`src/rtl/vending_machine_param.sv`:
```
// Parametrised vending controller: multi-coin or online payment, per-product stock, change return.
// Optional inactivity-timeout refund in COLLECT is enabled by defining VEND_TIMEOUT_EN.
module vending_machine_param #(
    parameter int NUM_PRODUCTS   = 8,
    parameter int SEL_W          = 3,
    parameter int AMT_W          = 8,
    parameter int PRICE_BASE     = 20,
    parameter int PRICE_STEP     = 5,
    parameter int STOCK_W        = 4,
    parameter int INIT_STOCK     = 2,
    parameter int TIMEOUT_CYCLES = 16
) (
    input  logic               clock,
    input  logic               rst,
    input  logic               start,
    input  logic               cancel,
    input  logic [SEL_W-1:0]   product_sel,
    input  logic               coin_valid,
    input  logic [AMT_W-1:0]   coin_value,
    input  logic               online_payment,
    input  logic               restock,
    input  logic [STOCK_W-1:0] restock_qty,
    output logic [2:0]         state,
    output logic [AMT_W-1:0]   product_price,
    output logic [AMT_W-1:0]   credit,
    output logic               dispense_product,
    output logic [SEL_W-1:0]   dispensed_id,
    output logic [AMT_W-1:0]   return_change,
    output logic               change_valid,
    output logic               sold_out
);

    typedef enum logic [2:0] {
        S_IDLE     = 3'd0,
        S_SELECT   = 3'd1,
        S_COLLECT  = 3'd2,
        S_DISPENSE = 3'd3,
        S_CHANGE   = 3'd4,
        S_REFUND   = 3'd5
    } state_t;

    localparam logic [SEL_W:0] NUM_P = NUM_PRODUCTS[SEL_W:0];

    function automatic logic [AMT_W-1:0] price_of(input logic [SEL_W-1:0] idx);
        price_of = AMT_W'(PRICE_BASE + int'(idx) * PRICE_STEP);
    endfunction

    state_t             state_r;
    logic [SEL_W-1:0]   sel_r;
    logic [AMT_W-1:0]   change_r;
    logic [STOCK_W-1:0] stock_r [NUM_PRODUCTS];

    logic               sel_ok_s;
    logic [AMT_W:0]     coin_sum_s;
    logic [AMT_W-1:0]   credit_next_s;
    logic [AMT_W-1:0]   refund_amt_s;
    logic [STOCK_W:0]   restock_sum_s;
    logic [STOCK_W-1:0] restock_sat_s;

`ifdef VEND_TIMEOUT_EN
    localparam int TO_W = $clog2(TIMEOUT_CYCLES + 1);
    localparam logic [TO_W-1:0] TO_LAST = TO_W'(TIMEOUT_CYCLES - 1);
    logic [TO_W-1:0] idle_cnt_r;
`endif

    assign state = state_r;

    // Saturating credit/stock arithmetic and refund amount for the current cycle.
    always_comb begin
        sel_ok_s   = ({1'b0, product_sel} < NUM_P);
        coin_sum_s = {1'b0, credit} + {1'b0, coin_value};
        if (coin_sum_s[AMT_W]) begin
            credit_next_s = '1;
        end else begin
            credit_next_s = coin_sum_s[AMT_W-1:0];
        end
        if (coin_valid) begin
            refund_amt_s = credit_next_s;
        end else begin
            refund_amt_s = credit;
        end
        restock_sum_s = {1'b0, stock_r[product_sel]} + {1'b0, restock_qty};
        if (restock_sum_s[STOCK_W]) begin
            restock_sat_s = '1;
        end else begin
            restock_sat_s = restock_sum_s[STOCK_W-1:0];
        end
    end

    // Transaction FSM with stock bookkeeping; all outputs registered here.
    always_ff @(posedge clock or negedge rst) begin
        if (!rst) begin
            state_r          <= S_IDLE;
            sel_r            <= '0;
            change_r         <= '0;
            product_price    <= '0;
            credit           <= '0;
            dispense_product <= 1'b0;
            dispensed_id     <= '0;
            return_change    <= '0;
            change_valid     <= 1'b0;
            sold_out         <= 1'b0;
            for (int i = 0; i < NUM_PRODUCTS; i++) begin
                stock_r[i] <= STOCK_W'(INIT_STOCK);
            end
`ifdef VEND_TIMEOUT_EN
            idle_cnt_r       <= '0;
`endif
        end else begin
            dispense_product <= 1'b0;
            dispensed_id     <= '0;
            change_valid     <= 1'b0;
            return_change    <= '0;
            sold_out         <= 1'b0;
            case (state_r)
                S_IDLE: begin
                    if (start) begin
                        if (sel_ok_s) begin
                            if (stock_r[product_sel] != '0) begin
                                sel_r         <= product_sel;
                                product_price <= price_of(product_sel);
                                state_r       <= S_SELECT;
                            end else begin
                                sold_out <= 1'b1;
                            end
                        end
                    end else if (restock && sel_ok_s) begin
                        stock_r[product_sel] <= restock_sat_s;
                    end
                end
                S_SELECT: begin
                    state_r <= S_COLLECT;
`ifdef VEND_TIMEOUT_EN
                    idle_cnt_r <= '0;
`endif
                end
                S_COLLECT: begin
                    if (cancel) begin
                        // A coin landing with cancel is folded into the refund.
                        credit        <= refund_amt_s;
                        change_valid  <= (refund_amt_s != '0);
                        return_change <= refund_amt_s;
                        state_r       <= S_REFUND;
                    end else if (online_payment) begin
                        change_r         <= credit;
                        dispense_product <= 1'b1;
                        dispensed_id     <= sel_r;
                        state_r          <= S_DISPENSE;
                    end else if (coin_valid) begin
                        credit <= credit_next_s;
`ifdef VEND_TIMEOUT_EN
                        idle_cnt_r <= '0;
`endif
                        if (credit_next_s >= product_price) begin
                            change_r         <= credit_next_s - product_price;
                            dispense_product <= 1'b1;
                            dispensed_id     <= sel_r;
                            state_r          <= S_DISPENSE;
                        end
                    end
`ifdef VEND_TIMEOUT_EN
                    else if (idle_cnt_r == TO_LAST) begin
                        change_valid  <= (credit != '0);
                        return_change <= credit;
                        state_r       <= S_REFUND;
                    end else begin
                        idle_cnt_r <= idle_cnt_r + TO_W'(1);
                    end
`endif
                end
                S_DISPENSE: begin
                    stock_r[sel_r] <= stock_r[sel_r] - STOCK_W'(1);
                    change_valid   <= (change_r != '0);
                    return_change  <= change_r;
                    state_r        <= S_CHANGE;
                end
                S_CHANGE: begin
                    credit        <= '0;
                    product_price <= '0;
                    change_r      <= '0;
                    state_r       <= S_IDLE;
                end
                S_REFUND: begin
                    credit        <= '0;
                    product_price <= '0;
                    state_r       <= S_IDLE;
                end
                default: begin
                    state_r <= S_IDLE;
                end
            endcase
        end
    end

endmodule

```
`config.mk`:
```
export PLATFORM = asap7
export DESIGN_NAME = vending_machine_param
export DESIGN_NICKNAME = d
export VERILOG_FILES = /design/src/rtl/vending_machine_param.sv
export SDC_FILE = /design/constraint.sdc
export NUM_CORES = 1
export LEC_CHECK = 0
export ABC_CLOCK_PERIOD_IN_PS = 1031
export BUFFER_PORTS_ARGS = -buffer_cell BUFx2_ASAP7_75t_R
export CORE_MARGIN = 1
export CORE_UTILIZATION = 55
export CORNER = BC
export DETAILED_ROUTE_END_ITERATION = 16
export PLACE_DENSITY_LB_ADDON = 0.08
export SLEW_MARGIN = 20
export SYNTH_ARGS = -nofsm -noshare
export SYNTH_HDL_FRONTEND = slang
export SYNTH_SLANG_ARGS = --single-unit
export TNS_END_PERCENT = 30
```
`constraint.sdc`:
```
# times in ps, capacitances in fF
create_clock -name clock -period 1031 [get_ports clock]
set_clock_uncertainty 5 [all_clocks]
set_input_delay 51.55 -clock clock [delete_from_list [all_inputs] [get_ports clock]]
set_output_delay 51.55 -clock clock [all_outputs]
set_load 3 [all_outputs]
```
`asap7_excerpts/config.mk`:
```
# From asap7/config.mk (excerpt)
# The design's config.mk overrides what is set with ?=.
export DONT_USE_CELLS          = *x1p*_ASAP7* *xp*_ASAP7*
export DONT_USE_CELLS          += SDF* ICG*
export IO_PLACER_H             ?= M4
export IO_PLACER_V             ?= M5
export MIN_ROUTING_LAYER       ?= M2
export MIN_CLK_ROUTING_LAYER   ?= M4
export MAX_ROUTING_LAYER       ?= M7
```
`asap7_excerpts/tech.lef`:
```
# From asap7/lef/asap7_tech_1x_201209.lef (excerpt)
LAYER M2
  TYPE ROUTING ;
  DIRECTION HORIZONTAL ;
  WIDTH 0.018 ;
  PITCH 0.045 0.036 ;
END M2
LAYER M3
  TYPE ROUTING ;
  DIRECTION VERTICAL ;
  PITCH 0.036 ;
  WIDTH 0.018 ;
END M3
LAYER M4
  TYPE ROUTING ;
  DIRECTION HORIZONTAL ;
  PITCH 0.048 ;
  WIDTH 0.024 ;
END M4
LAYER M5
  TYPE ROUTING ;
  DIRECTION VERTICAL ;
  PITCH 0.048 ;
  WIDTH 0.024 ;
END M5
LAYER M6
  TYPE ROUTING ;
  DIRECTION HORIZONTAL ;
  PITCH 0.064 ;
  WIDTH 0.032 ;
END M6
LAYER M7
  TYPE ROUTING ;
  DIRECTION VERTICAL ;
  PITCH 0.064 ;
  WIDTH 0.032 ;
  TYPE ROUTING ;
  DIRECTION VERTICAL ;
END M7
# From asap7/lef/asap7sc7p5t_28_R_1x_220121a.lef (excerpt)
SITE asap7sc7p5t
  CLASS CORE ;
  SIZE 0.054 BY 0.270 ;
END asap7sc7p5t
```
`asap7_excerpts/setRC.tcl`:
```
# From asap7/setRC.tcl (excerpt)
# Resistance in kohm and capacitance in fF, per um of wire. Final timing uses extracted values instead.
set_layer_rc -layer M2 -resistance 4.62311E-02 -capacitance 1.84542E-01
set_layer_rc -layer M3 -resistance 3.63251E-02 -capacitance 1.53955E-01
set_layer_rc -layer M4 -resistance 2.03083E-02 -capacitance 1.89434E-01
set_layer_rc -layer M5 -resistance 1.93005E-02 -capacitance 1.71593E-01
set_layer_rc -layer M6 -resistance 1.18619E-02 -capacitance 1.76146E-01
set_layer_rc -layer M7 -resistance 1.25311E-02 -capacitance 1.47030E-01
set_wire_rc -signal -resistance 3.23151E-02 -capacitance 1.73323E-01
set_wire_rc -clock -resistance 5.13971E-02 -capacitance 1.44549E-01
```
`asap7_excerpts/cells.lib`:
```
/* An excerpt, not the whole library; the values are those that the flow read. It holds, for a
   selection of cell families, the type with the most instances after synthesis of run 1. It also
   covers part of the worst setup path after synthesis of run 1. Delay tables are given for some
   arcs of that path, cut to the rows and columns near its slews and loads. Where several tables fit
   an arc's edges, the slowest sets its delay; tables that set no delay on this path are left out.
   All files have the units and conditions of the first. Everything else is left out. */
/* asap7/lib/NLDM/asap7sc7p5t_AO_RVT_FF_nldm_211120.lib.gz */
library (asap7sc7p5t_AO_RVT_FF_nldm_211120) {
  delay_model : table_lookup;
  capacitive_load_unit (1,ff);
  leakage_power_unit : "1pW";
  time_unit : "1ps";
  voltage_unit : "1V";
  nom_temperature : 0;
  nom_voltage : 0.77;
  operating_conditions (PVT_0P77V_0C) {
    process : 1;
    temperature : 0;
    voltage : 0.77;
  }
  lu_table_template (delay_template_7x7_x1) {
    variable_1 : input_net_transition;
    variable_2 : total_output_net_capacitance;
  }
  cell (AO21x2_ASAP7_75t_R) {
    area : 0.10206;
    pin (Y) {
      direction : output;
      function : "(A1 * A2) + (B)";
      timing () {
        related_pin : "A2";
        timing_sense : positive_unate;
        timing_type : combinational;
        cell_fall (delay_template_7x7_x1) {
          index_1 ("5, 10");
          index_2 ("5.76, 11.52");
          values ( \
            "23.3113, 30.533", \
            "24.6547, 31.8668" \
          );
        }
      }
    }
    pin (A1) {
      direction : input;
      capacitance : 0.619635;
      rise_capacitance : 0.619635;
      fall_capacitance : 0.612907;
    }
    pin (A2) {
      direction : input;
      capacitance : 0.635558;
      rise_capacitance : 0.635482;
      fall_capacitance : 0.635558;
    }
    pin (B) {
      direction : input;
      capacitance : 0.635811;
      rise_capacitance : 0.628616;
      fall_capacitance : 0.635811;
    }
  }
}
/* asap7/lib/NLDM/asap7sc7p5t_INVBUF_RVT_FF_nldm_220122.lib.gz */
library (asap7sc7p5t_INVBUF_RVT_FF_nldm_211120) {
  cell (INVx1_ASAP7_75t_R) {
    area : 0.04374;
    leakage_power () {
      value : 32.6162;
    }
    pin (Y) {
      direction : output;
      function : "!A";
    }
    pin (A) {
      direction : input;
      capacitance : 0.683716;
      rise_capacitance : 0.683678;
      fall_capacitance : 0.683716;
    }
  }
}
/* asap7/lib/NLDM/asap7sc7p5t_OA_RVT_FF_nldm_211120.lib.gz */
library (asap7sc7p5t_OA_RVT_FF_nldm_211120) {
  lu_table_template (delay_template_7x7_x1) {
    variable_1 : input_net_transition;
    variable_2 : total_output_net_capacitance;
  }
  cell (OA21x2_ASAP7_75t_R) {
    area : 0.10206;
    pin (Y) {
      direction : output;
      function : "(A1 * B) + (A2 * B)";
      timing () {
        related_pin : "A1";
        timing_sense : positive_unate;
        timing_type : combinational;
        cell_fall (delay_template_7x7_x1) {
          index_1 ("10, 20");
          index_2 ("1.44, 2.88");
          values ( \
            "18.0556, 20.5361", \
            "20.2547, 22.7275" \
          );
        }
      }
    }
    pin (A1) {
      direction : input;
      capacitance : 0.618357;
      rise_capacitance : 0.61012;
      fall_capacitance : 0.618357;
    }
    pin (A2) {
      direction : input;
      capacitance : 0.64849;
      rise_capacitance : 0.64849;
      fall_capacitance : 0.648421;
    }
    pin (B) {
      direction : input;
      capacitance : 0.636321;
      rise_capacitance : 0.636321;
      fall_capacitance : 0.629252;
    }
  }
  cell (OAI22x1_ASAP7_75t_R) {
    area : 0.1458;
    leakage_power () {
      value : 120.078;
    }
    pin (Y) {
      direction : output;
      function : "(!A1 * !A2) + (!B1 * !B2)";
    }
    pin (A1) {
      direction : input;
      capacitance : 1.19764;
      rise_capacitance : 1.18129;
      fall_capacitance : 1.19764;
    }
    pin (A2) {
      direction : input;
      capacitance : 1.33519;
      rise_capacitance : 1.33519;
      fall_capacitance : 1.33423;
    }
    pin (B1) {
      direction : input;
      capacitance : 1.10439;
      rise_capacitance : 1.10301;
      fall_capacitance : 1.10439;
    }
    pin (B2) {
      direction : input;
      capacitance : 1.24926;
      rise_capacitance : 1.24926;
      fall_capacitance : 1.23281;
    }
  }
}
/* asap7/lib/NLDM/asap7sc7p5t_SIMPLE_RVT_FF_nldm_211120.lib.gz */
library (asap7sc7p5t_SIMPLE_RVT_FF_nldm_250407) {
  lu_table_template (delay_template_7x7) {
    variable_1 : input_net_transition;
    variable_2 : total_output_net_capacitance;
  }
  cell (FAx1_ASAP7_75t_R) {
    area : 0.20412;
    pin (CON) {
      direction : output;
      function : "(!A * !B) + (!A * !CI) + (!B * !CI)";
      timing () {
        related_pin : "CI";
        timing_sense : negative_unate;
        timing_type : combinational;
        when : "(A * !B)";
        cell_fall (delay_template_7x7) {
          index_1 ("5, 10, 20, 40, 80");
          index_2 ("1.44, 2.88");
          values ( \
            "14.0294, 19.9788", \
            "15.5025, 21.48", \
            "18.5059, 24.4997", \
            "23.4233, 30.4684", \
            "29.6151, 38.8998" \
          );
        }
      }
    }
    pin (SN) {
      direction : output;
      function : "(A * B * !CI) + (A * !B * CI) + (!A * B * CI) + (!A * !B * !CI)";
    }
    pin (A) {
      direction : input;
      capacitance : 2.04328;
      rise_capacitance : 2.04328;
      fall_capacitance : 2.0414;
    }
    pin (B) {
      direction : input;
      capacitance : 2.24198;
      rise_capacitance : 2.23871;
      fall_capacitance : 2.24198;
    }
    pin (CI) {
      direction : input;
      capacitance : 1.65129;
      rise_capacitance : 1.64904;
      fall_capacitance : 1.65129;
    }
  }
  cell (OR4x1_ASAP7_75t_R) {
    area : 0.10206;
    pin (Y) {
      direction : output;
      function : "(A) + (B) + (C) + (D)";
      timing () {
        related_pin : "D";
        timing_sense : positive_unate;
        timing_type : combinational;
        cell_fall (delay_template_7x7) {
          index_1 ("10, 20, 40");
          index_2 ("0.72, 1.44, 2.88");
          values ( \
            "26.2724, 29.148, 33.85", \
            "27.7786, 30.6621, 35.3639", \
            "30.1552, 33.0999, 37.8695" \
          );
        }
      }
    }
    pin (A) {
      direction : input;
      capacitance : 0.65693;
      rise_capacitance : 0.65693;
      fall_capacitance : 0.65538;
    }
    pin (B) {
      direction : input;
      capacitance : 0.613645;
      rise_capacitance : 0.602144;
      fall_capacitance : 0.613645;
    }
    pin (C) {
      direction : input;
      capacitance : 0.612334;
      rise_capacitance : 0.599666;
      fall_capacitance : 0.612334;
    }
    pin (D) {
      direction : input;
      capacitance : 0.630443;
      rise_capacitance : 0.61667;
      fall_capacitance : 0.630443;
    }
  }
}
/* asap7/lib/NLDM/asap7sc7p5t_SEQ_RVT_FF_nldm_220123.lib */
library (asap7sc7p5t_SEQ_RVT_FF_nldm_220123) {
  cell (DFFASRHQNx1_ASAP7_75t_R) {
    area : 0.37908;
    leakage_power () {
      value : 190.671;
    }
    pin (QN) {
      direction : output;
      function : "IQN";
    }
    pin (CLK) {
      direction : input;
      capacitance : 0.503152;
      rise_capacitance : 0.503152;
      fall_capacitance : 0.502958;
    }
    pin (D) {
      direction : input;
      capacitance : 0.623429;
      rise_capacitance : 0.623429;
      fall_capacitance : 0.620511;
    }
    pin (RESETN) {
      direction : input;
      capacitance : 0.802909;
      rise_capacitance : 0.802909;
      fall_capacitance : 0.800303;
    }
    pin (SETN) {
      direction : input;
      capacitance : 1.16446;
      rise_capacitance : 1.16211;
      fall_capacitance : 1.16446;
    }
    ff (IQN,IQNN) {
      clear : "!SETN";
      clocked_on : "CLK";
      next_state : "!D";
      preset : "!RESETN";
    }
  }
}
```
After elaboration in Yosys (flattened, before gate mapping). Index checks and enable logic that the tools add are counted.

Multipliers: 1. Muxes and demuxes: 53. Bitwise logic cells: 2. $add $sub $neg: 5. Order comparisons: 5. Reductions and logical operators: 17. Eq/ne operators: 15.

Operators by type and width (number): 2-to-1 mux 8 bit (11); bitwise mux 32 bit (2); 2-to-1 mux 32 bit (2); one-hot mux 32 bit (2 select lines) (1); one-hot mux 8 bit (2 select lines) (4); 2-to-1 mux 3 bit (11); 2-to-1 mux 4 bit (7); binary-select mux 4 bit (select 3 bit) (2); demux 4 bit (select 3 bit) (2); nonzero test 8 bit (2); one-hot mux 3 bit (4 select lines) (1); inequality test 2 bit (second input constant) (5); adder 8 x 8 -> 9 bit (1); 2-to-1 mux 1 bit (9); inequality test 3 bit (second input constant) (3); AND reduction 3 bit (3); greater-or-equal comparator 4 bit (second input constant) (2); greater-or-equal comparator 8 bit (1); less-than comparator 4 x 1 -> 1 bit (second input constant) (2); inequality test 4 bit (second input constant) (2); inverter 3 -> 4 bit (2); AND reduction 4 bit (2); nonzero test 2 bit (4); subtractor 8 bit (1); 13 further kinds (16).

Output and inout bits: 33. Bits in registers: 76.

Logic depth before layout (Yosys ltp). Gate-level depths: netlist of run 1.

Depth in word-level cells: 10. Gate-level depth with buffers: 17. Depth with buffers taken out: 16.

Least setup slack after synthesis of run 1. Ideal clock, no wire load.

Path type: register to register. From: reg credit[0]. To: reg change_r[5]. Cell stages (with the launch flop): 17. Required time: 1011.2 ps. Library setup time: 14.8 ps. Data arrival time: 399.2 ps. Setup slack: 612.0 ps. Period minus slack after synthesis: 419.0 ps. Path buffers: 1. Path through: DFFASRHQNx1 > INVx1 > NAND2x1 > FAx1 > INVx1 > FAx1 > XNOR2x1 > XNOR2x1 > OR4x1 > OA211x2 > AO21x1 > OR4x1 > OA21x2 > AO21x2 > BUFx6f > NAND2x1 > OA211x2.

Cells in the longest elaborated chain, start to end: 8.

RTL lines: from (decl) (line 25) `output logic [AMT_W-1:0] credit,`; from (signal assigned) (line 140) `credit <= refund_amt_s;`; from (signal assigned) (line 150) `credit <= credit_next_s;`; adder 8 x 8 -> 9 bit (*) (line 71) `coin_sum_s = {1'b0, credit} + {1'b0, coin_value};`; 2-to-1 mux 8 bit (*) (line 72) `if (coin_sum_s[AMT_W]) begin`; subtractor 8 bit (line 155) `change_r <= credit_next_s - product_price;`; 2-to-1 mux 8 bit (line 154) `if (credit_next_s >= product_price) begin`; 2-to-1 mux 8 bit (line 149) `end else if (coin_valid) begin`; 2-to-1 mux 8 bit (line 144) `end else if (online_payment) begin`; 2-to-1 mux 8 bit (line 138) `if (cancel) begin`; one-hot mux 8 bit (2 select lines) (line 115) `case (state_r)`; to (signal assigned) (line 145) `change_r <= credit;`; to (signal assigned) (line 155); to (decl) (line 50) `logic [AMT_W-1:0] change_r;`.

Mark *: on every way between the ends. The rest lies on a longest branch, timed or not. The select of a mux whose other input is x is not followed. A chain may end at the register's enable or synchronous reset.

Worst setup path after layout of run 1.
From: reg credit[0]. To: reg change_r[7].

Same word-level chain as after synthesis.

The excerpt's cells in the synthesized netlist of run 1.
Cells by type: DFFASRHQNx1 (number 74, total area 28.052 µm²); INVx1 (number 62, total area 2.712 µm²); OAI22x1 (number 49, total area 7.144 µm²); OA21x2 (number 27, total area 2.756 µm²); OR4x1 (number 8, total area 0.816 µm²); FAx1 (number 5, total area 1.021 µm²); AO21x2 (number 1, total area 0.102 µm²); other types (35) (number 379, total area 39.453 µm²); total (number 605, total area 82.056 µm²).

Cell delays on the worst setup path before layout of run 1. Ideal clock, no wire load.

Path type: register to register. Clock arrival at the launching flip-flop: 0.0 ps.

Arcs: DFFASRHQNx1 (arc CLK->QN, edges rise->rise, input transition 0.0 ps, load 4.33 fF, arc delay 49.6 ps, output arrival 49.6 ps); INVx1 (arc A->Y, edges rise->fall, input transition 35.7 ps, load 4.71 fF, arc delay 23.0 ps, output arrival 72.6 ps); NAND2x1 (arc B->Y, edges fall->rise, input transition 29.9 ps, load 2.33 fF, arc delay 18.1 ps, output arrival 90.7 ps); FAx1 (arc CI->CON, edges rise->fall, input transition 21.6 ps, load 2.87 fF, arc delay 24.9 ps, output arrival 115.6 ps); INVx1 (arc A->Y, edges fall->rise, input transition 41.0 ps, load 1.65 fF, arc delay 16.4 ps, output arrival 132.0 ps); FAx1 (arc CI->CON, edges rise->fall, input transition 20.0 ps, load 2.78 fF, arc delay 24.1 ps, output arrival 156.1 ps); XNOR2x1 (arc B->Y, edges fall->fall, input transition 42.6 ps, load 1.70 fF, arc delay 24.5 ps, output arrival 180.5 ps); XNOR2x1 (arc B->Y, edges fall->fall, input transition 18.5 ps, load 2.95 fF, arc delay 22.0 ps, output arrival 202.6 ps); OR4x1 (arc D->Y, edges fall->fall, input transition 19.8 ps, load 0.57 fF, arc delay 27.2 ps, output arrival 229.7 ps); OA211x2 (arc A2->Y, edges fall->fall, input transition 9.1 ps, load 2.39 fF, arc delay 25.2 ps, output arrival 254.9 ps); AO21x1 (arc B->Y, edges fall->fall, input transition 13.8 ps, load 2.81 fF, arc delay 22.7 ps, output arrival 277.6 ps); OR4x1 (arc D->Y, edges fall->fall, input transition 17.1 ps, load 2.28 fF, arc delay 33.0 ps, output arrival 310.5 ps); OA21x2 (arc A1->Y, edges fall->fall, input transition 17.8 ps, load 0.64 fF, arc delay 18.4 ps, output arrival 328.9 ps); AO21x2 (arc A2->Y, edges fall->fall, input transition 6.2 ps, load 5.86 fF, arc delay 23.8 ps, output arrival 352.7 ps); BUFx6f (arc A->Y, edges fall->fall, input transition 18.7 ps, load 9.22 fF, arc delay 19.3 ps, output arrival 372.0 ps); NAND2x1 (arc B->Y, edges fall->rise, input transition 11.5 ps, load 0.44 fF, arc delay 7.3 ps, output arrival 379.3 ps); OA211x2 (arc B->Y, edges rise->rise, input transition 12.7 ps, load 0.62 fF, arc delay 19.9 ps, output arrival 399.2 ps).

Data arrival time: 399.2 ps. Required time: 1011.2 ps. Setup slack: 612.0 ps.

==> results of run 1 <==
==> worst max-delay path: cells and delay by family (launching register included) <==
family | cells | cell delay [ps]
AOI/OAI and AO/OA | 5 | 117
and+or+nand+nor | 4 | 114
DFF | 1 | 58
adders and majority gates | 2 | 51
xor gates and xnor gates | 2 | 48
buffers and inverters | 2 | 35
==> synth_stat cells (all sizes together) (2+ instances only) <==
cell,count
DFFASRHQN,74
INV,68
OAI22,49
AO21,48
BUF,40
AOI22,34
AND2,33
NAND2,32
OA21,27
OR3,22
NOR2,21
AND3,19
OA211,19
OR2,18
OAI21,16
XNOR2,15
AND4,10
OR4,8
MAJ,7
AOI21,6
XOR2,6
FA,5
AO22,3
AO32,3
OA31,3
AND5,2
AO221,2
AO222,2
AOI211,2
OA222,2
OA22,2
==> report_power, final <==
| part | total, mW | internal (mW) | switching [mW] | leakage, nW |
|---|---|---|---|---|
| logic | 0.533 | 0.234 | 0.299 | 37.6 |
| clock network | 0.0791 | 0.0398 | 0.0393 | 1.47 |
| registers | 0.236 | 0.166 | 0.0699 | 8.42 |
| total | 0.848 | 0.440 | 0.408 | 47.5 |
==> layout make-up <==
cell class	count	area, µm²	share of cell area
timing repair buffer	54	3.97	0.0438
tap	88	2.57	0.0283
clock buffer	12	1.56	0.0172
clock inverter	3	0.248	0.00274
inverter	68	3.06	0.0338
multi-input combinational	421	47.8	0.528
sequential	74	28.1	0.310
tie	76	3.32	0.0367
==> logic make-up after synthesis <==
logic type,Yosys count,share of synthesized area
DFF,74,0.342
adders and majority gates,12,0.0236
buffers and inverters,108,0.0746
xor gates and xnor gates,21,0.0416
and+or+nand+nor,167,0.183
AOI/OAI and AO/OA,221,0.334
other,2,0.00107
==> sequential cells by signal, summed over array words and instances (netlist names) <==
name / count
stock_r: 32
change_r: 8
credit: 8
return_change: 8
product_price: 6
dispensed_id: 3
sel_r: 3
state: 3
change_valid: 1
dispense_product: 1
sold_out: 1
==> cells in the final DEF (no fill, tap or decap), types with 5 or more instances in the layout <==
cell type,netlist,layout
OA21x2,27,27
AO21x1,47,47
AOI21x1,6,6
AOI22x1,34,34
OR2x2,18,18
INVx2,6,6
OAI21x1,16,16
AND3x1,19,19
XNOR2x2,12,12
OR4x1,8,8
OA211x2,19,19
OAI22x1,49,49
AND4x1,10,10
NOR2x1,21,21
INVx1,62,62
BUFx2,38,52
DFFASRHQNx1,74,74
OR3x1,22,22
XOR2x2,6,6
FAx1,5,5
TIEHIx1,1,74
MAJx2,7,7
BUFx4,0,9
NAND2x1,32,32
AND2x2,33,33
==> per-layer routing <==
metal  routed length [µm]  GRT usage
M7                      0          0
M4                    269     0.0323
M5                     41     0.0259
M6                      0          0
M2                    731      0.314
M3                    842      0.206
==> final timing paths <==
path	from	end	cells past startpoint
max	credit[0]	change_r[7]	15
min	rst	sel_r[1]	1
max reg2reg	credit[0]	change_r[7]	15
min reg2reg	stock_r[28]	stock_r[28]	1
max in group asynchronous	rst	stock_r[9]	2
min in group clock	start	sold_out	3
==> through the flow <==
step | cell area, µm² | instances
3_3_place_gp | 88.8 | 781
3_5_place_dp | 88.8 | 781
5_1_grt | 90.6 | 796
6_report | 90.6 | 796
4_1_cts | 90.6 | 796
2_1_floorplan | 85.3 | 679
==> results.py, run 1 <==
metrics = {
    "pwr": {
        "power.leakage_nw": 47.5,
        "peakVddDrop_v": 0.00198,
        "finalPower_mw": 0.848,
        "p_per_area_nw_per_um2": 9370,
    },
    "floorplan": {
        "core.rowCount": 44,
        "die_w_um": 14.2,
        "core_area_um2": 144,
        "pin_count": 55,
        "initial_utilization": 0.568,
        "die_area_um2": 202,
        "die_h_um": 14.2,
    },
    "critical_path": {
        "cp.arrival_ps": 476,
        "required_ps": 1067,
        "r2r_slack_ps": 591,
        "endpoint_kind": "flop",
        "slowest_delay_ps": 58,
        "crit_path_top_delay_cell": "DFFASRHQNx1",
        "crit_path_max_fanout": 14,
        "cp_cell_sequence": "INVx1 > NAND2x1 > FAx1 > INVx1 > FAx1 > XNOR2x1 > XNOR2x1 > OR4x1 > OA211x2 > AO21x1 > OR4x1 > OA21x2 > AO21x2 > NAND2x1 > OAI22x1",
        "worst-setup-path-type": "flop to flop",
        "cp-start-kind": "flop",
    },
    "sta": {
        "tns_ps": 0,
        "drv_slew": 0,
        "setup_viol": 0,
        "hold_ws_ps": 3.86,
        "period_needed_ps": 440,
        "fin_ws_ps": 591,
        "rsz0062_at_grt": "false",
        "worst_pin_slew_ps": 187,
        "fmax_mhz": 2270,
        "slew_headroom": 0.415,
        "finalHoldViolations": 0,
        "finalCritPeriodShare": 0.427,
    },
    "placement": {
        "place.gp.congestion": 0.601,
        "portBuffers": 52,
        "hpwl_um": 1390,
        "pre_cts_slack_ps": 601,
    },
    "global_routing": {
        "grt_remaining_overflow": 0,
        "grt_usage": 0.117,
        "grt_pass1_vias": 5506,
        "grt_max_degree": 58,
        "grt_pass1_wl_um": 2930,
    },
    "final_layout": {
        "fin_util": 0.627,
        "num-fill-cells": 776,
        "fin_nets": 731,
        "drive_gt1_frac": 0.297,
        "num_antenna_cells": 0,
        "synthToLayoutAreaGrowth_pct": 10.4,
    },
    "clock_network": {
        "cts_made_buffers": 9,
        "cts_tree": "done",
        "cts-root-buf": "BUFx4",
        "clk_pin_slew_ps": 19,
        "clock-sinks": 74,
        "clkLatencyLatePin_ps": 48,
        "htree_levels": 3,
        "hold_buffers": 0,
        "post_cts_resized": 0,
        "clock_path_buffers": 2,
        "cts_setup_buffers": 0,
    },
    "logic_synthesis": {
        "synth_largest_area_cell": "DFFASRHQNx1",
        "synthTopCellsByArea": "DFFASRHQNx1 34%, OAI22x1 8.7%, AOI22x1 6.0%",
        "ys_types": 42,
        "netlist_area_um2": 82.1,
        "yosysSeqAreaShare": 0.342,
        "synth_top_area_share": 0.342,
        "synth_area_per_cell_um2": 0.136,
        "synth_cells": 605,
        "ys.flop_type": "DFFASRHQNx1",
        "ys_seq_elements": 74,
        "synthArstFlopShare": 1.00,
        "yosys_warnings": 1,
    },
    "route": {
        "vias_per_cell": 8.01,
        "dr_total_vias": 6378,
        "drtIter0Drc": 156,
        "wl_per_cell_um": 2.37,
        "finalWirelength_um": 1880,
        "drc": 0,
        "drt-pass1-iter-count": 4,
        "ant_nets": 0,
    },
    "hold_path": {
        "holdCritPathClass": "primary input to asynchronous set/reset pin",
    },
    "flow_run": {
        "cap_violations": 0,
    },
    "run_status": {
        "status": "completed",
    },
}
(Power assumes the default switching activity.)
==> inputs of run 2 (changes only) <==
Settings changed: ABC_AREA set to 1, ABC_CLOCK_PERIOD_IN_PS 1031 to 460.
Clock period 1031 ps to 460 ps, I/O delays scaled along.
==> run 2 against run 1 <==
First-iteration DRC count is 19% lower. Hold slack better by 2.1 ps. Cell count is 17% higher. Critical path type unchanged.
==> results.py, run 2 <==
metrics = {
    "run_status": {
        "status": "completed",
    },
    "final_layout": {
        "num_antenna_cells": 0,
        "final_cell_mix": "128 x INVx1, 74 x DFFASRHQNx1, 74 x TIEHIx1",
        "largest-register": "stock_r",
        "synthToLayoutAreaGrowth_pct": 11.2,
        "largest_reg_flops": 32,
        "fin_nets": 860,
        "drive_gt1_frac": 0.257,
        "stdcell_count": 930,
        "layout_commonest_cell": "INVx1",
    },
    "floorplan": {
        "core_area_um2": 157,
        "pin_count": 55,
        "die_area_um2": 216,
        "initial_utilization": 0.566,
        "die_w_um": 14.7,
        "die_h_um": 14.7,
        "core.rowCount": 46,
    },
    "sta": {
        "period_needed_ps": 387,
        "rsz0062_at_grt": "false",
        "finalCritPeriodShare": 0.842,
        "slew_headroom": 0.452,
        "finalHoldViolations": 0,
        "worst_pin_slew_ps": 175,
        "fmax_mhz": 2580,
        "tns_ps": 0,
        "setup_viol": 0,
        "drv_slew": 0,
    },
    "clock_network": {
        "clock_path_buffers": 2,
        "clk_pin_slew_ps": 20,
        "cts_made_buffers": 9,
        "cts_setup_buffers": 0,
        "clkLatencyLatePin_ps": 49,
        "clock-sinks": 74,
        "cts_tree": "done",
        "htree_levels": 3,
        "cts-root-buf": "BUFx4",
    },
    "placement": {
        "placed_cells_incl_taps": 909,
        "place.gp.congestion": 0.595,
        "hpwl_um": 1580,
        "portBuffers": 52,
    },
    "route": {
        "vias_per_cell": 7.14,
        "drtIter0Drc": 126,
        "wl_m3_um": 1140,
        "finalWirelength_um": 2000,
        "wl_per_cell_um": 2.15,
        "drt-pass1-iter-count": 3,
        "dr_total_vias": 6642,
        "ant_nets": 0,
        "drc": 0,
        "maxUsedRoutingLayer": "M5",
        "wl_m2_um": 632,
        "m4_length_um": 158,
    },
    "logic_synthesis": {
        "synth_area_per_cell_um2": 0.124,
        "synthTopCellsByCount": "128 x INVx1, 74 x DFFASRHQNx1, 65 x NOR2x1, 57 x NAND2x1, 52 x OA21x2",
        "yosysSeqAreaShare": 0.316,
        "netlist_area_um2": 88.8,
        "ys_seq_elements": 74,
        "synth_most_common_cell": "INVx1",
        "ys.flop_type": "DFFASRHQNx1",
        "synth_cells": 714,
        "synth_largest_area_cell": "DFFASRHQNx1",
        "synthArstFlopShare": 1.00,
        "synth_top_area_share": 0.316,
        "ys_types": 44,
        "synthTopCellsByArea": "DFFASRHQNx1 32%, NOR2x1 6.4%, INVx1 6.3%",
        "yosys_warnings": 1,
    },
    "critical_path": {
        "endpoint_kind": "flop",
        "worst-setup-path-type": "flop to flop",
        "cp.arrival_ps": 418,
        "crit_path_max_fanout": 11,
        "cp-start-kind": "flop",
        "required_ps": 490,
    },
    "global_routing": {
        "grt_usage": 0.117,
        "grt_max_degree": 50,
        "grt_pass1_wl_um": 3160,
        "grt_remaining_overflow": 0,
        "grt_pass1_vias": 6278,
    },
    "pwr": {
        "power.leakage_nw": 52.3,
        "p_per_area_nw_per_um2": 18700,
        "peakVddDrop_v": 0.00546,
    },
    "hold_path": {
        "holdCritPathClass": "primary input to flop",
    },
    "flow_run": {
        "cap_violations": 0,
    },
}
-- run 2: cell count changes after synthesis, moves of 28 or more --
cell,previous run,this run
AOI21x1,6,34
INVx1,62,128
NOR2x1,21,65
OAI21x1,16,45
OAI22x1,49,0
-- run 2: where the power goes --
group / total, mW / leakage [nW] / internal (mW) / switching (mW)
Sequential: 0.477 / 8.38 / 0.368 / 0.109
Clock: 0.162 / 1.25 / 0.0594 / 0.103
Combinational: 1.21 / 42.7 / 0.460 / 0.750
Total: 1.85 / 52.3 / 0.887 / 0.962
-- run 2: routing by layer --
metal  global-route usage  vias up
M6                      0        0
M1                      -     2494
M5                 0.0312        0
M3                  0.276      365
M2                  0.230     3718
M4                 0.0229       65
M7                      0        -
-- run 2: metrics by stage --
stage | power, mW | utilization | hold WS (ps) | instance area [µm²] | setup WS, ps
after floorplan | 1.52 | - | -7.79 | 92.1 | 101
after global placement | 1.68 | 0.614 | 34.4 | 96.4 | 86.8
after detailed placement | 1.68 | 0.614 | 34.1 | 96.4 | 77.9
after CTS | 1.85 | 0.629 | 0.295 | 98.7 | 74.8
after global routing | 1.91 | 0.630 | 4.49 | 98.8 | 55.4
final | 1.85 | 0.630 | 5.98 | 98.8 | 72.6
-- run 2: final cells by class --
type / instances / area, µm²
Clock inverter: 7 / 1.14
Clock buffer: 9 / 0.919
Tap cell: 92 / 2.68
Fill cell: 894 / 58.1
Sequential cell: 74 / 28.1
Multi-Input combinational cell: 471 / 51.8
Inverter: 141 / 6.47
Tie cell: 76 / 3.32
Timing Repair Buffer: 60 / 4.42
-- run 2: cell families (layout without fill, tap and decap cells) --
family,Yosys count,in the layout,share of synthesized area
AO/OA/AOI/OAI,233,233,0.297
AND/OR/NAND/NOR,210,210,0.233
buffers and inverters,167,217,0.100
flip-flops,74,74,0.316
XOR/XNOR,22,22,0.0397
adder cells (fa/ha/maj),6,6,0.0130
other,2,76,0.000985
-- run 2: path summary, 6_finish.rpt --
path / from / to / slack [ps] / cells past startpoint
worst min register to register: stock_r[25] / stock_r[25] / 35 / 1
max in group asynchronous: rst / credit[3] / 350 / 3
worst min-delay path: product_sel[1] / product_price[1] / 6 / 3
min in group asynchronous: rst / stock_r[15] / 12 / 2
worst max register to register: credit[0] / change_r[0] / 73 / 17
worst max-delay path: credit[0] / change_r[0] / 73 / 17
-- run 2: critical path, stage by stage (launching register included) --
cell,delay (ps)
DFFASRHQNx1,51
INVx1,19
NAND2x1,11
FAx1,29
INVx1,15
FAx1,26
OAI21x1,18
AOI21x1,17
XOR2x2,24
OAI21x1,16
INVx2,9
NOR2x1,10
OAI21x1,13
AOI21x1,15
AOI21x1,12
OAI21x1,47
NAND3x1,19
NAND2x2,10
-- run 2: timing repair --
| item | in CTS | in global routing |
|---|---|---|
| gates resized for setup | 0 | 0 |
| hold buffers | 4 | 1 |
| endpoints found under the hold margin | 12 | 2 |
| endpoints found under the setup margin | 0 | 0 |
==> inputs of run 3 (changes only) <==
Settings changed: ABC_CLOCK_PERIOD_IN_PS 460 to 374.
Clock period 460 ps to 374 ps, I/O delays scaled along.
==> run 3 against run 2 <==
Via count is 1.9% higher. Critical path depth is 1 higher. Core utilization is 0.41 points higher. Hold slack worse by 2.8 ps. Combinational power is 25% higher. Non-clock buffer count is 11 higher. Cell count is 1.2% higher. Sequential power is 22% higher. First-iteration DRC count is 17% higher. Largest power group unchanged. Sequential share of layout area is 0.18 points lower. Clock power is 26% higher.
==> results.py, run 3 (synthesis gave the netlist of run 2 again) <==
metrics = {
    "pwr": {
        "peakVddDrop_v": 0.0107,
        "power_switching_share": 0.512,
        "intPower_mw": 1.12,
        "power_switching_mw": 1.18,
        "p_per_area_nw_per_um2": 23100,
        "p_clk_frac": 0.089,
        "power.leakage_nw": 53.5,
        "seqPwrFrac": 0.253,
        "p_comb_frac": 0.659,
    },
    "final_layout": {
        "layout_commonest_cell": "INVx1",
        "fin_nets": 871,
        "num_antenna_cells": 0,
        "largest_reg_flops": 32,
        "drive_gt1_frac": 0.266,
        "largest-register": "stock_r",
        "final_cell_mix": "128 x INVx1, 74 x DFFASRHQNx1, 74 x TIEHIx1",
        "num-fill-cells": 879,
        "stdcell_count": 941,
        "synthToLayoutAreaGrowth_pct": 12.0,
    },
    "hold_path": {
        "min_from": "online_payment",
        "hold_depth": 4,
        "hold_end": "state[0]",
        "holdCritPathClass": "primary input to flop",
    },
    "floorplan": {
        "die_w_um": 14.7,
        "die_h_um": 14.7,
        "core_area_um2": 157,
        "core.rowCount": 46,
        "initial_utilization": 0.566,
        "die_area_um2": 216,
        "pin_count": 55,
    },
    "sta": {
        "drv_slew": 0,
        "period_needed_ps": 360,
        "setup_viol": 0,
        "finalHoldViolations": 0,
        "worst_pin_slew_ps": 184,
        "fmax_mhz": 2780,
        "finalCritPeriodShare": 0.961,
        "slew_headroom": 0.426,
        "rsz0062_at_grt": "false",
        "fin_ws_ps": 14.4,
        "tns_ps": 0,
    },
    "clock_network": {
        "clock_path_buffers": 2,
        "cts_made_buffers": 9,
        "htree_levels": 3,
        "clkLatencyLatePin_ps": 49,
        "cts_tree": "done",
        "cts-root-buf": "BUFx4",
        "clk_pin_slew_ps": 18,
        "clock-sinks": 74,
    },
    "critical_path": {
        "endpoint_kind": "flop",
        "worst-setup-path-type": "flop to flop",
        "r2r_start": "credit[0]",
        "r2r_slack_ps": 14,
        "crit_path_max_fanout": 7,
        "required_ps": 404,
        "worstReg2RegEnd": "change_r[4]",
        "cp.arrival_ps": 389,
        "cp-start-kind": "flop",
        "r2r_cells": 18,
    },
    "route": {
        "drc": 0,
        "drtIter0Drc": 148,
        "dr_total_vias": 6766,
        "m4_length_um": 182,
        "drt-pass1-iter-count": 4,
        "ant_nets": 0,
        "wl_per_cell_um": 2.14,
        "wl_m3_um": 1120,
        "finalWirelength_um": 2010,
        "wl_m2_um": 656,
        "vias_per_cell": 7.19,
    },
    "global_routing": {
        "grt_usage": 0.115,
        "grt_remaining_overflow": 0,
        "grt_pass1_wl_um": 3120,
        "grt_max_degree": 51,
        "grt_pass1_vias": 6171,
    },
    "flow_run": {
        "cap_violations": 0,
    },
    "placement": {
        "hpwl_um": 1580,
        "portBuffers": 52,
        "placed_cells_incl_taps": 914,
        "place.gp.congestion": 0.603,
        "pre_cts_slack_ps": 8.66,
    },
    "run_status": {
        "status": "completed",
    },
}
[run 3: cell count changes in the layout (fill, tap and decap cells not counted), sizes merged]
cell / previous run / this run
BUF: 69 / 82
CKINVDC: 2 / 0
[run 3: final cells by class]
class / count / area (µm²) / share of cell area
multi-input combinational: 471 / 51.8 / 0.521
sequential: 74 / 28.1 / 0.282
inverter: 141 / 6.47 / 0.0651
timing repair buffer: 71 / 5.44 / 0.0547
tie: 76 / 3.32 / 0.0334
tap: 92 / 2.68 / 0.0270
clock buffer: 11 / 1.22 / 0.0123
clock inverter: 5 / 0.452 / 0.00454
[run 3: layer usage]
layer / GRT usage / part of all wire / vias up
M7: 0 / 0 / -
M6: 0 / 0 / 0
M5: 0.0297 / 0.029 / 0
M4: 0.0236 / 0.090 / 66
M3: 0.266 / 0.55 / 418
M2: 0.237 / 0.33 / 3766
M1: - / - / 2516
[run 3: power groups by stage]
stage               Combinational (mW)  Sequential [mW]  Clock [mW]
finish                            1.51            0.581       0.204
floorplan                         1.31            0.557           0
detailed placement                1.49            0.589           0
CTS                               1.50            0.581       0.207
global placement                  1.48            0.588           0
global route                      1.56            0.589       0.216
[run 3: critical path, cell delays in order, from the launching register on]
cell         delay [ps]
DFFASRHQNx1          46
INVx1                12
NAND2x1              13
FAx1                 24
NOR2x1               17
INVx1                 9
NAND2x1              10
OAI21x1              18
NAND2x2              19
NAND2x2              18
NOR2x2               14
INVx2                12
FAx1                 27
NOR3x1               21
AOI21x1              16
XOR2x2               26
OA21x2               17
OAI21x1              11
NAND2x2              11
[run 3: worst max-delay path by stage]
stage | from | end | slack (ps)
after floorplan | credit[0] | change_r[4] | 15
after global placement | credit[0] | change_r[3] | 14
after detailed placement | credit[0] | change_r[3] | 9
after CTS | credit[0] | change_r[3] | 4
after global routing | credit[0] | change_r[4] | 2
final | credit[0] | change_r[4] | 14
[run 3: metrics by stage]
step / power (mW) / hold WS [ps] / utilization / instance area (µm²)
after global placement: 2.07 / 30.4 / 0.617 / 96.8
after CTS: 2.29 / 0.602 / 0.630 / 98.9
after detailed placement: 2.08 / 30.2 / 0.617 / 96.8
after global routing: 2.37 / 1.09 / 0.634 / 99.5
final: 2.30 / 3.15 / 0.634 / 99.5
after floorplan: 1.87 / -12.1 / - / 92.1
[run 3: what timing repair did]
action | in CTS | in global routing
hold buffers | 5 | 2
setup buffers | 0 | 4
endpoints found under the hold margin | 16 | 2
endpoints found under the setup margin | 0 | 8
gates resized for setup | 0 | 1
